$ cat config.mk
export PLATFORM = asap7
export DESIGN_NAME = param_updown_counter
export DESIGN_NICKNAME = d
export VERILOG_FILES = /design/src/rtl/param_updown_counter.sv
export SDC_FILE = /design/constraint.sdc
export NUM_CORES = 1
export LEC_CHECK = 0
export ABC_AREA = 1
export ABC_CLOCK_PERIOD_IN_PS = 230
export BUFFER_PORTS_ARGS = -buffer_cell BUFx4_ASAP7_75t_R
export CORE_UTILIZATION = 50
export CORNER = BC
export DETAILED_ROUTE_END_ITERATION = 7
export HOLD_SLACK_MARGIN = 15.0
export PLACE_DENSITY = 0.78
export SLEW_MARGIN = 20
export SYNTH_ARGS = -nofsm -noshare
export SYNTH_HDL_FRONTEND = slang
export SYNTH_SLANG_ARGS = --single-unit
$ cat constraint.sdc
# times in ps, capacitances in fF
create_clock -name CLOCK -period 230 [get_ports CLOCK]
set_input_delay 46 -clock CLOCK [delete_from_list [all_inputs] [get_ports CLOCK]]
set_output_delay 46 -clock CLOCK [all_outputs]
set_load 1 [all_outputs]
$ cat src/rtl/param_updown_counter.sv
// WIDTH-bit up/down counter with programmable terminal value, wrap/saturate mode,
// enable prescaler, terminal-count flag, wrap pulse and sticky overflow flag.
module param_updown_counter #(
  parameter int unsigned WIDTH     = 8,
  parameter int unsigned MAX_COUNT = (2 ** WIDTH) - 1,
  parameter int unsigned PRESCALE  = 1
) (
  input  logic             CLOCK,
  input  logic             RESET,
  input  logic             ENABLE,
  input  logic             LOAD,
  input  logic [WIDTH-1:0] DATA,
  input  logic             UP,
  input  logic             SATURATE,
  input  logic             CLEAR_OVF,
  output logic [WIDTH-1:0] COUNT,
  output logic             TERMINAL,
  output logic             WRAP,
  output logic             OVERFLOW
);

  localparam logic [WIDTH-1:0] MAX_V      = WIDTH'(MAX_COUNT);
  localparam bit               NEED_CLAMP = (MAX_COUNT < ((2 ** WIDTH) - 1));

  logic [WIDTH-1:0] count_q, count_d;
  logic             wrap_q, wrap_d;
  logic             ovf_q, ovf_d;
  logic             step_c;
  logic [WIDTH-1:0] load_val_c;

  // Loads above the terminal value are clamped so the count never leaves 0..MAX_COUNT.
  generate
    if (NEED_CLAMP) begin : g_clamp
      assign load_val_c = (DATA > MAX_V) ? MAX_V : DATA;
    end else begin : g_no_clamp
      assign load_val_c = DATA;
    end
  endgenerate

  // Prescaler: one step per PRESCALE enabled, non-load cycles.
  generate
    if (PRESCALE > 1) begin : g_ps
      localparam int unsigned      PS_W    = $clog2(PRESCALE);
      localparam logic [PS_W-1:0]  PS_LAST = PS_W'(PRESCALE - 1);
      logic [PS_W-1:0] ps_q, ps_d;

      always_comb begin
        ps_d   = ps_q;
        step_c = 1'b0;
        if (LOAD) begin
          ps_d = '0;
        end else if (ENABLE) begin
          if (ps_q == PS_LAST) begin
            ps_d   = '0;
            step_c = 1'b1;
          end else begin
            ps_d = ps_q + PS_W'(1);
          end
        end
      end

      always_ff @(posedge CLOCK) begin
        if (RESET) ps_q <= '0;
        else       ps_q <= ps_d;
      end
    end else begin : g_no_ps
      assign step_c = ENABLE & ~LOAD;
    end
  endgenerate

  // Next count selected by compare against the limits; no modulo arithmetic.
  always_comb begin
    count_d = count_q;
    wrap_d  = 1'b0;
    ovf_d   = ovf_q;
    if (CLEAR_OVF) ovf_d = 1'b0;
    if (LOAD) begin
      count_d = load_val_c;
    end else if (step_c) begin
      if (UP) begin
        if (count_q != MAX_V) begin
          count_d = count_q + WIDTH'(1);
        end else begin
          ovf_d = 1'b1;
          if (!SATURATE) begin
            count_d = '0;
            wrap_d  = 1'b1;
          end
        end
      end else begin
        if (count_q != '0) begin
          count_d = count_q - WIDTH'(1);
        end else begin
          ovf_d = 1'b1;
          if (!SATURATE) begin
            count_d = MAX_V;
            wrap_d  = 1'b1;
          end
        end
      end
    end
  end

  always_ff @(posedge CLOCK) begin
    if (RESET) begin
      count_q <= '0;
      wrap_q  <= 1'b0;
      ovf_q   <= 1'b0;
    end else begin
      count_q <= count_d;
      wrap_q  <= wrap_d;
      ovf_q   <= ovf_d;
    end
  end

  assign COUNT    = count_q;
  assign WRAP     = wrap_q;
  assign OVERFLOW = ovf_q;
  assign TERMINAL = UP ? (count_q == MAX_V) : (count_q == '0);

endmodule

After elaboration in Yosys (flattened, before gate mapping)

Cells that the tools add are included.

Register bits: 10
Input port bits: 15
Output and inout port bits: 11
Word-level logic and storage cells: 35

Add/sub/neg operators: 2
Eq/ne operators: 4
Multiplexer cells: 18
Bitwise logic cells: 3
Reduce and logical (&&, ||, !) cells: 5

Operators by type and width:

| cell                                                               | number |
|---|---|
| 8-bit two-way mux                                                  | 7 |
| 1-bit two-way mux                                                  | 11 |
| 8-bit by 1-bit adder with 8-bit output, second input constant      | 1 |
| 8-bit == test, second input constant                               | 1 |
| 8-bit logical NOT                                                  | 1 |
| 4-bit by 3-bit != test with 1-bit output, second input constant    | 2 |
| 8-bit != test, second input constant                               | 1 |
| 8-bit nonzero test                                                 | 1 |
| 8-bit by 1-bit subtractor with 8-bit output, second input constant | 1 |
| 3-bit AND reduction                                                | 1 |
| 3-bit OR reduction                                                 | 1 |
| 1-bit inverter                                                     | 2 |
| 2-bit nonzero test                                                 | 1 |
| 1-bit AND                                                          | 1 |

Logic depth before layout (Yosys ltp)

Gate-level depths: netlist (run 1).

Depth in word-level cells: 5
Mapped depth: 9
Mapped depth without buffers: 8

Worst setup path after synthesis (run 1)

OpenSTA, ideal clock, no wires.

Path kind: register to output
From: reg count_q[0] (netlist: COUNT[0])
To: out TERMINAL
Arrival: 141.9 ps
Required time: 184.0 ps
Slack: 42.1 ps
Stages on the path, launching flop included: 7
Path through: DFFHQNx1 -> NOR2x2 -> NAND2x2 -> NOR2x1 -> AND4x1 -> OAI21x1 -> INVx1

Longest elaborated chain between the ends: 2

RTL lines:

| item                                               | RTL line | source |
|---|---|---|
| from (decl)                                        | 25       | `logic [WIDTH-1:0] count_q, count_d;` |
| from (signal assigned)                             | 110      | `count_q <= count_d;` |
| 8-bit == test or 8-bit logical NOT (tied branches) | 119      | `assign TERMINAL = UP ? (count_q == MAX_V) : (count_q == '0);` |
| 1-bit two-way mux (*)                              | 119      |  |
| to (decl)                                          | 17       | `output logic TERMINAL,` |

Every way passes the cells marked *; elsewhere a longest branch is shown, timed or not.

Worst setup path after layout (run 1)

From: reg count_q[1] (netlist: COUNT[1])
To: out TERMINAL

The elaborated chain is that of the path after synthesis.

==> flow_summary.toml, run 1 <==
[outcome]
status = "finished, final reports clean"

[die]
die_w_um = 7.63
start_util = 0.528
rows = 20
die_h_um = 7.63
die_area_um2 = 58.2
core_area_um2 = 30.0
ios = 26

[grt]
grt_pass1_wl_um = 530
grt_max_degree = 14
track_usage = 0.0710
grt-ovfl-total = 0
grt_pass1_vias = 1217

[placement]
gp_congestion = 0.487
dp_hpwl_um = 251
io_buffer_count = 25
placed_cell_area_um2 = 19.2
place_inst = 197

[clocking]
cts_tree = "done"
hold_buffers = 0
clock_latency_ps = 30
clockBufferDepth = 2
root_buffer = "BUFx2"
clock_sinks = 10
clk_pin_slew_ps = 17
cts_buffers = 3
cts-htree-levels = 1

[timing]
setup_viol = 0
fin_crit_sh = 0.972
finalHoldViolCount = 0
drv_slew = 0
worstMarginPinSlew_ps = 51.8
max_slew_margin = 0.838
finalWorstPathRequiredPeriod_ps = 224
final.setup.tns_ps = 0
skew_ps = 2.17
timing.fmax_mhz = 4470

[critical_path]
path_class = "register to output pin"
startpoint_type = "register"
crit_family = "simple AND/OR/NAND/NOR gates"
reg2reg_to = "COUNT[3]"
crit_chain = "AND2x4 -> AND3x4 -> AND3x1 -> OAI21x1 -> INVx1 -> BUFx4"
required_ps = 184
reg2regPathDepth = 8
endpoint_kind = "output pin"
r2r_slack_ps = 36
cp.buffers_inverters = 2
cp_max_fo = 4
critPathArrivalTime_ps = 178
critPathMaxStageDelay_ps = 51
slowest_stage = "DFFHQNx2"
regToRegStartpoint = "COUNT[1]"

[worst_hold_path]
hold_class = "input port to register"
hold_path_depth = 2
min_to = "OVERFLOW"
hold_start = "CLEAR_OVF"

[pwr]
p_leak_nw = 13.2
p_per_area_nw_per_um2 = 12700
ir_worst_vdd_v = 0.00783

[synthesis]
yosys_warnings = 1
synth_area_um2 = 15.9
syn_nets = 149
avgSynthCellArea_um2 = 0.118
synth-seq-cells = 10
ys_seq_area_frac = 0.184
synthCells = 134
yosysUniqueCellTypes = 24

[route]
dr.pass1.iters = 5
antenna_left = 0
dr_wl_m3_um = 160
wire_per_inst_um = 1.49
drc = 0
via_count = 1217
vias_per_cell = 5.85
highest_layer = "M5"
m4WireLength_um = 27
m2_length_um = 107
drt-total-wl_um = 310
drt_iter0_markers = 1

[finish]
fin_cells = 208
most-common-layout-cells = "25 x BUFx4, 16 x OAI21x1, 15 x NOR2x1"
nNetsFinal = 184
final_common_cell = "BUFx4"
nFillCells = 161
fin_area_um2 = 20.3
antennaDiodeCount = 0
syn_to_final_growth_pct = 28.1
fin_util = 0.677
drive_gt1_frac = 0.476

[flow_run]
drv_cap = 0
-- cell usage after synthesis, drive strengths merged --
cell type  count  share of area
XOR2           5          0.051
AND4           2          0.013
NAND3          3          0.030
AND3           5          0.028
OA21           5          0.032
DFFHQN        10           0.18
OR3            1         0.0055
NAND2         15          0.097
OAI22          1         0.0092
AO21           9          0.050
NOR3           1          0.010
AND2           7          0.050
INV           15          0.043
NOR2          27           0.19
OAI21         16           0.12
AOI21          5          0.037
BUF            7          0.054
-- state kept, by name, summed over array words and instances (netlist names) --
name,cells
OVERFLOW,1
WRAP,1
COUNT,8
-- how the worst max path moves through the flow --
| stage | from | end | slack, ps | depth (start not counted) |
|---|---|---|---|---|
| finish | COUNT[1] | TERMINAL | 6 | 6 |
| global route | COUNT[1] | TERMINAL | -1 | 7 |
| CTS | COUNT[1] | TERMINAL | 0.5 | 6 |
| detailed placement | COUNT[0] | TERMINAL | 18 | 7 |
| global placement | COUNT[0] | TERMINAL | 21 | 7 |
| floorplan | COUNT[0] | TERMINAL | 42 | 6 |
-- area by class of cell --
type	instances	area, um2	share of cell area
Clock buffer	4	0.335	0.0165
Inverter	15	0.685	0.0337
Multi-Input combinational cell	102	11.6	0.570
Sequential cell	10	2.96	0.146
Tap cell	40	1.17	0.0574
Timing Repair Buffer	37	3.60	0.177
-- per-layer routing --
| metal | global-route usage | up-vias |
|---|---|---|
| M6 | 0 | 0 |
| M7 | 0 | - |
| M5 | 0.0281 | 0 |
| M3 | 0.156 | 67 |
| M1 | - | 498 |
| M2 | 0.137 | 631 |
| M4 | 0.0219 | 21 |
-- cell families (layout without fill, tap and decap cells) --
kind of cell,Yosys count,count (layout),synth area share
compound gates,36,36,0.245
flops,10,10,0.184
simple gates,61,61,0.423
buf+inv,22,56,0.0974
xor+xnor,5,5,0.0506
-- worst register-to-register path, stage by stage, from the launching register on --
cell and delay, ps:
DFFHQNx2 52, NOR2x2 14, NAND2x2 11, BUFx3 15, OR3x1 21, AOI21x1 20, NOR2x2 28, OAI21x1 20
NOR2x2 8
-- per-stage QoR --
stage,hold slack (ps),setup slack (ps),total power [mW]
after detailed placement,48.5,17.7,0.203
after global routing,23.3,-1.14,0.267
after CTS,24.5,0.492,0.259
after global placement,47.5,20.8,0.202
final,24.9,6.36,0.258
after floorplan,40.7,42.1,0.180
-- report_power, final --
group | internal, mW | switching, mW
clock network | 0.0279 | 0.0254
registers | 0.0728 | 0.00772
logic | 0.0611 | 0.0633
total | 0.162 | 0.0964
-- what timing repair did --
item                       CTS  global route
setup endpoints to repair    1             1
resized for setup            6             0
pin swaps                    2             3
setup buffers                3             4
Power figures use the tool's default switching activity.
==> run 2, diff against run 1 <==
==> constraint.sdc (replaced) <==
# times in ps, capacitances in fF
create_clock -name CLOCK -period 230 [get_ports CLOCK]
set_input_delay 11.5 -clock CLOCK [delete_from_list [all_inputs] [get_ports CLOCK]]
set_output_delay 11.5 -clock CLOCK [all_outputs]
set_load 1 [all_outputs]
==> run 2 against run 1 <==
Core utilization is 0.34 points lower. Count of clock-buffer cells in the layout stayed put. Clock power is 3% higher. Flip-flop and latch count is the same. Cell count grew 1.9%. Non-clock buffer count is 4 higher. Power down 0.72%. Highest routed layer unchanged. First-iteration DRC count grew to 7.0 times the previous value. Largest cell class unchanged. Die area stayed put. Maximum frequency increased by 2.4%. Critical endpoint unchanged.
==> flow_summary.toml, run 2 (synthesis results as in run 1) <==
[pwr]
power.switching_mw = 0.0972
comb_power_share = 0.455
p_leak_nw = 12.5
pwr-share-seq = 0.331
p_per_area_nw_per_um2 = 12700
ir_worst_vdd_v = 0.00577
clockPowerShare = 0.214
swShare = 0.379
p_int_mw = 0.159

[outcome]
status = "finished, final reports clean"

[route]
dr.pass1.iters = 3
antenna_left = 0
via_count = 1201
vias_per_cell = 5.67
drt_iter0_markers = 7
drt-total-wl_um = 306
drc = 0
wire_per_inst_um = 1.44

[finish]
antennaDiodeCount = 0
fin_area_um2 = 20.2
fin_util = 0.673
drive_gt1_frac = 0.459
final_common_cell = "BUFx4"
most-common-layout-cells = "25 x BUFx4, 19 x BUFx2, 16 x NOR2x1, 16 x OAI21x1, 13 x INVx1"
nFillCells = 163
nNetsFinal = 188
largest_reg_flops = 8
syn_to_final_growth_pct = 27.5
fin_cells = 212

[timing]
fin_ws_ps = 11.5
setup_viol = 0
drv_slew = 0
worstMarginPinSlew_ps = 58.9
fin_crit_sh = 0.950
skew_ps = 1.87
timing.fmax_mhz = 4580
rsz0062_at_grt = "false"
finalHoldViolCount = 0
max_slew_margin = 0.816
finalWorstPathRequiredPeriod_ps = 218
final.setup.tns_ps = 0

[critical_path]
r2r_slack_ps = 23
cpMostUsedCell = "AND3x1"
critPathMaxStageDelay_ps = 62
crit_family = "simple AND/OR/NAND/NOR gates"
cp-endpoint = "TERMINAL"
path_class = "register to output pin"
required_ps = 219
reg2regPathDepth = 9
cp_max_fo = 8
critPathArrivalTime_ps = 207
startpoint_type = "register"
crit_chain = "AND2x4 -> AND3x1 -> AND3x1 -> OAI21x1 -> INVx1 -> BUFx4"
worst-path-stages = 6
slowest_stage = "DFFHQNx1"
reg2reg_to = "COUNT[0]"
endpoint_kind = "output pin"
regToRegStartpoint = "COUNT[2]"
startpoint = "COUNT[5]"
cp.buffers_inverters = 2

[die]
die_w_um = 7.63
start_util = 0.528
core_area_um2 = 30.0
die_area_um2 = 58.2
rows = 20
die_h_um = 7.63
ios = 26

[placement]
post-place-ws_ps = 30.2
place_inst = 192
dp_hpwl_um = 242
io_buffer_count = 25
gp_congestion = 0.482
placed_cell_area_um2 = 18.7

[grt]
grt_max_degree = 14
track_usage = 0.0697
grt_pass1_vias = 1230
grt_pass1_wl_um = 519
grt-ovfl-total = 0

[clocking]
cts_resized = 0
clk_pin_slew_ps = 17
clockBufferDepth = 2
clock_sinks = 10
hold_buffers = 16
cts_setup_buffers = 0
root_buffer = "BUFx2"
cts_tree = "done"
clock_latency_ps = 31
cts-htree-levels = 1
cts_buffers = 3

[worst_hold_path]
hold_path_depth = 4
hold_class = "input port to register"

[flow_run]
drv_cap = 0
run 2: metrics by stage:
step | power [mW] | hold slack, ps
2_1_floorplan | 0.180 | 6.23
3_3_place_gp | 0.197 | 24.0
3_5_place_dp | 0.198 | 24.0
4_1_cts | 0.257 | 15.6
5_1_grt | 0.264 | 15.8
6_report | 0.256 | 15.8
run 2: worst min-delay path by stage:
stage	from	end	slack, ps
floorplan	RESET	COUNT[0]	6
global placement	CLEAR_OVF	OVERFLOW	24
detailed placement	CLEAR_OVF	OVERFLOW	24
CTS	RESET	COUNT[2]	16
global route	RESET	COUNT[2]	16
finish	RESET	COUNT[2]	16
run 2: area by class of cell:
class                   instances  area (um2)  area share
clock buffers                   4       0.335      0.0166
inverters                      15       0.685      0.0339
multi-input cells             102        11.4       0.564
flip-flops and latches         10        2.92       0.144
well taps                      40        1.17      0.0577
repair buffers                 41        3.72       0.184
run 2: per-layer routing:
metal  share of wire  vias to the layer above  global-route usage  routed length [um]
M7                 0                        -                   0                   0
M6                 0                        0                   0                   0
M5             0.052                        0              0.0296                  16
M4             0.059                       20              0.0261                  18
M3              0.52                       50               0.149                 160
M2              0.36                      625               0.134                 110
M1                 -                      506                   -                   -
run 2: power by group through the flow:
stage	combinational, mW	clock (mW)	sequential (mW)
after floorplan	0.101	0	0.0792
after global placement	0.110	0	0.0871
after detailed placement	0.111	0	0.0872
after CTS	0.117	0.0551	0.0850
after global routing	0.121	0.0579	0.0854
final	0.117	0.0549	0.0850
run 2: worst reg2reg max path: stages, from the launching register on:
cell,delay [ps]
DFFHQNx1,59
AND2x4,27
NAND2x2,13
NOR2x2,15
NAND2x2,10
AOI21x1,16
NOR2x2,26
NAND2x1,12
AOI21x1,10
BUFx2,14
==> run 3, diff against run 2 <==
Settings changed: ABC_CLOCK_PERIOD_IN_PS 230 to 223.
Clock period 230 ps to 223 ps, I/O delays scaled along.
==> run 3 against run 2 <==
Die area is the same. Final area grew 0.50%. Setup slack lost 0.72 ps. Critical path depth grew 1. Cell count grew 0.47%. Worst hold slack lost 0.33 ps. Global-route usage grew 0.15 points. Count of clock-buffer cells in the layout shrank 1. Via count grew 1.6%. Highest routed layer unchanged.
==> flow_summary.toml, run 3 (synthesis results as in run 1) <==
[route]
drt-total-wl_um = 304
antenna_left = 0
m4WireLength_um = 16
wire_per_inst_um = 1.43
dr.pass1.iters = 2
vias_per_cell = 5.73
dr_wl_m3_um = 160
m2_length_um = 110
drc = 0
via_count = 1220
drt_iter0_markers = 15

[timing]
final.setup.tns_ps = 0
worstMarginPinSlew_ps = 51.5
rsz0062_at_grt = "false"
finalWorstPathRequiredPeriod_ps = 212
skew_ps = 1.50
drv_slew = 0
setup_viol = 0
hold_ws_ps = 15.4
timing.fmax_mhz = 4710
finalHoldViolCount = 0
max_slew_margin = 0.839
fin_crit_sh = 0.951

[clocking]
cts-htree-levels = 1
cts_buffers = 3
clock_latency_ps = 29
root_buffer = "BUFx2"
cts_tree = "done"
clk_pin_slew_ps = 15
clock_sinks = 10
clockBufferDepth = 2

[finish]
fin_cells = 213
fin_area_um2 = 20.3
syn_to_final_growth_pct = 28.1
largest_reg_flops = 8
antennaDiodeCount = 0
nNetsFinal = 190
most-common-layout-cells = "25 x BUFx4, 17 x BUFx2, 16 x NOR2x1, 16 x OAI21x1, 13 x INVx1"
drive_gt1_frac = 0.468
final_common_cell = "BUFx4"

[pwr]
comb_power_share = 0.501
p_int_mw = 0.156
swShare = 0.383
power.switching_mw = 0.0970
p_per_area_nw_per_um2 = 12500
p_leak_nw = 12.7
ir_worst_vdd_v = 0.00525
pwr-share-seq = 0.334
clockPowerShare = 0.166

[critical_path]
r2r_slack_ps = 32
path_class = "register to output pin"
critPathArrivalTime_ps = 201
reg2regPathDepth = 8
endpoint_kind = "output pin"
startpoint_type = "register"
required_ps = 212
cp_max_fo = 6
regToRegStartpoint = "COUNT[0]"
reg2reg_to = "COUNT[7]"

[worst_hold_path]
min_to = "COUNT[2]"
hold_class = "input port to register"
hold_path_depth = 5
hold_start = "DATA[2]"

[placement]
place_inst = 196
gp_congestion = 0.488
io_buffer_count = 25
placed_cell_area_um2 = 19.1
dp_hpwl_um = 251

[grt]
grt_pass1_wl_um = 539
grt-ovfl-total = 0
grt_pass1_vias = 1308
grt_max_degree = 14
track_usage = 0.0711

[outcome]
status = "finished, final reports clean"

[flow_run]
drv_cap = 0

[die]
core_area_um2 = 30.0
die_w_um = 7.63
die_area_um2 = 58.2
ios = 26
rows = 20
start_util = 0.528
die_h_um = 7.63
## run 3: power groups by stage
stage | sequential (mW) | clock [mW] | combinational (mW)
2_1_floorplan | 0.0817 | 0 | 0.104
3_3_place_gp | 0.0862 | 0 | 0.121
3_5_place_dp | 0.0864 | 0 | 0.122
4_1_cts | 0.0844 | 0.0422 | 0.127
5_1_grt | 0.0850 | 0.0433 | 0.132
6_report | 0.0844 | 0.0419 | 0.127
## run 3: layout make-up
class / count / area (um2)
Multi-Input combinational cell: 102 / 11.4
Fill cell: 180 / 9.71
Timing Repair Buffer: 43 / 3.92
Sequential cell: 10 / 2.93
Tap cell: 40 / 1.17
Inverter: 15 / 0.685
Clock buffer: 3 / 0.219
## run 3: worst max-delay path, stage by stage (launching register included)
cell	delay (ps)
DFFHQNx1	53
NOR2x2	23
NAND2x2	19
NOR2x1	15
AND4x1	15
OAI21x1	17
INVx1	8
BUFx4	19
## run 3: routing by layer
layer  share of wire  vias to the layer above  GRT usage
M2              0.36                      639      0.138
M1                 -                      509          -
M4             0.053                       23     0.0170
M3              0.53                       49      0.158
M7                 0                        -          0
M6                 0                        0          0
M5             0.056                        0     0.0310
## run 3: worst max-delay path by stage
stage	start	to	cells after the start
after CTS	COUNT[0]	TERMINAL	7
after floorplan	COUNT[0]	COUNT[7]	8
after global placement	COUNT[0]	COUNT[5]	8
after detailed placement	COUNT[0]	COUNT[3]	8
after global routing	COUNT[1]	TERMINAL	7
final	COUNT[1]	TERMINAL	7
## run 3: metrics by stage
stage	power (mW)	setup WS, ps	utilization
after global routing	0.260	3.34	0.677
after floorplan	0.185	38.9	-
after global placement	0.207	31.8	0.635
after detailed placement	0.209	27.2	0.635
final	0.253	10.8	0.677
after CTS	0.254	7.52	0.676
## run 3: what timing repair did
item | in CTS | in global routing
hold buffers | 14 | 0
setup buffers | 0 | 0
endpoints found under the setup margin | 0 | 1
hold endpoints to repair | 10 | 0
resized for setup | 0 | 1
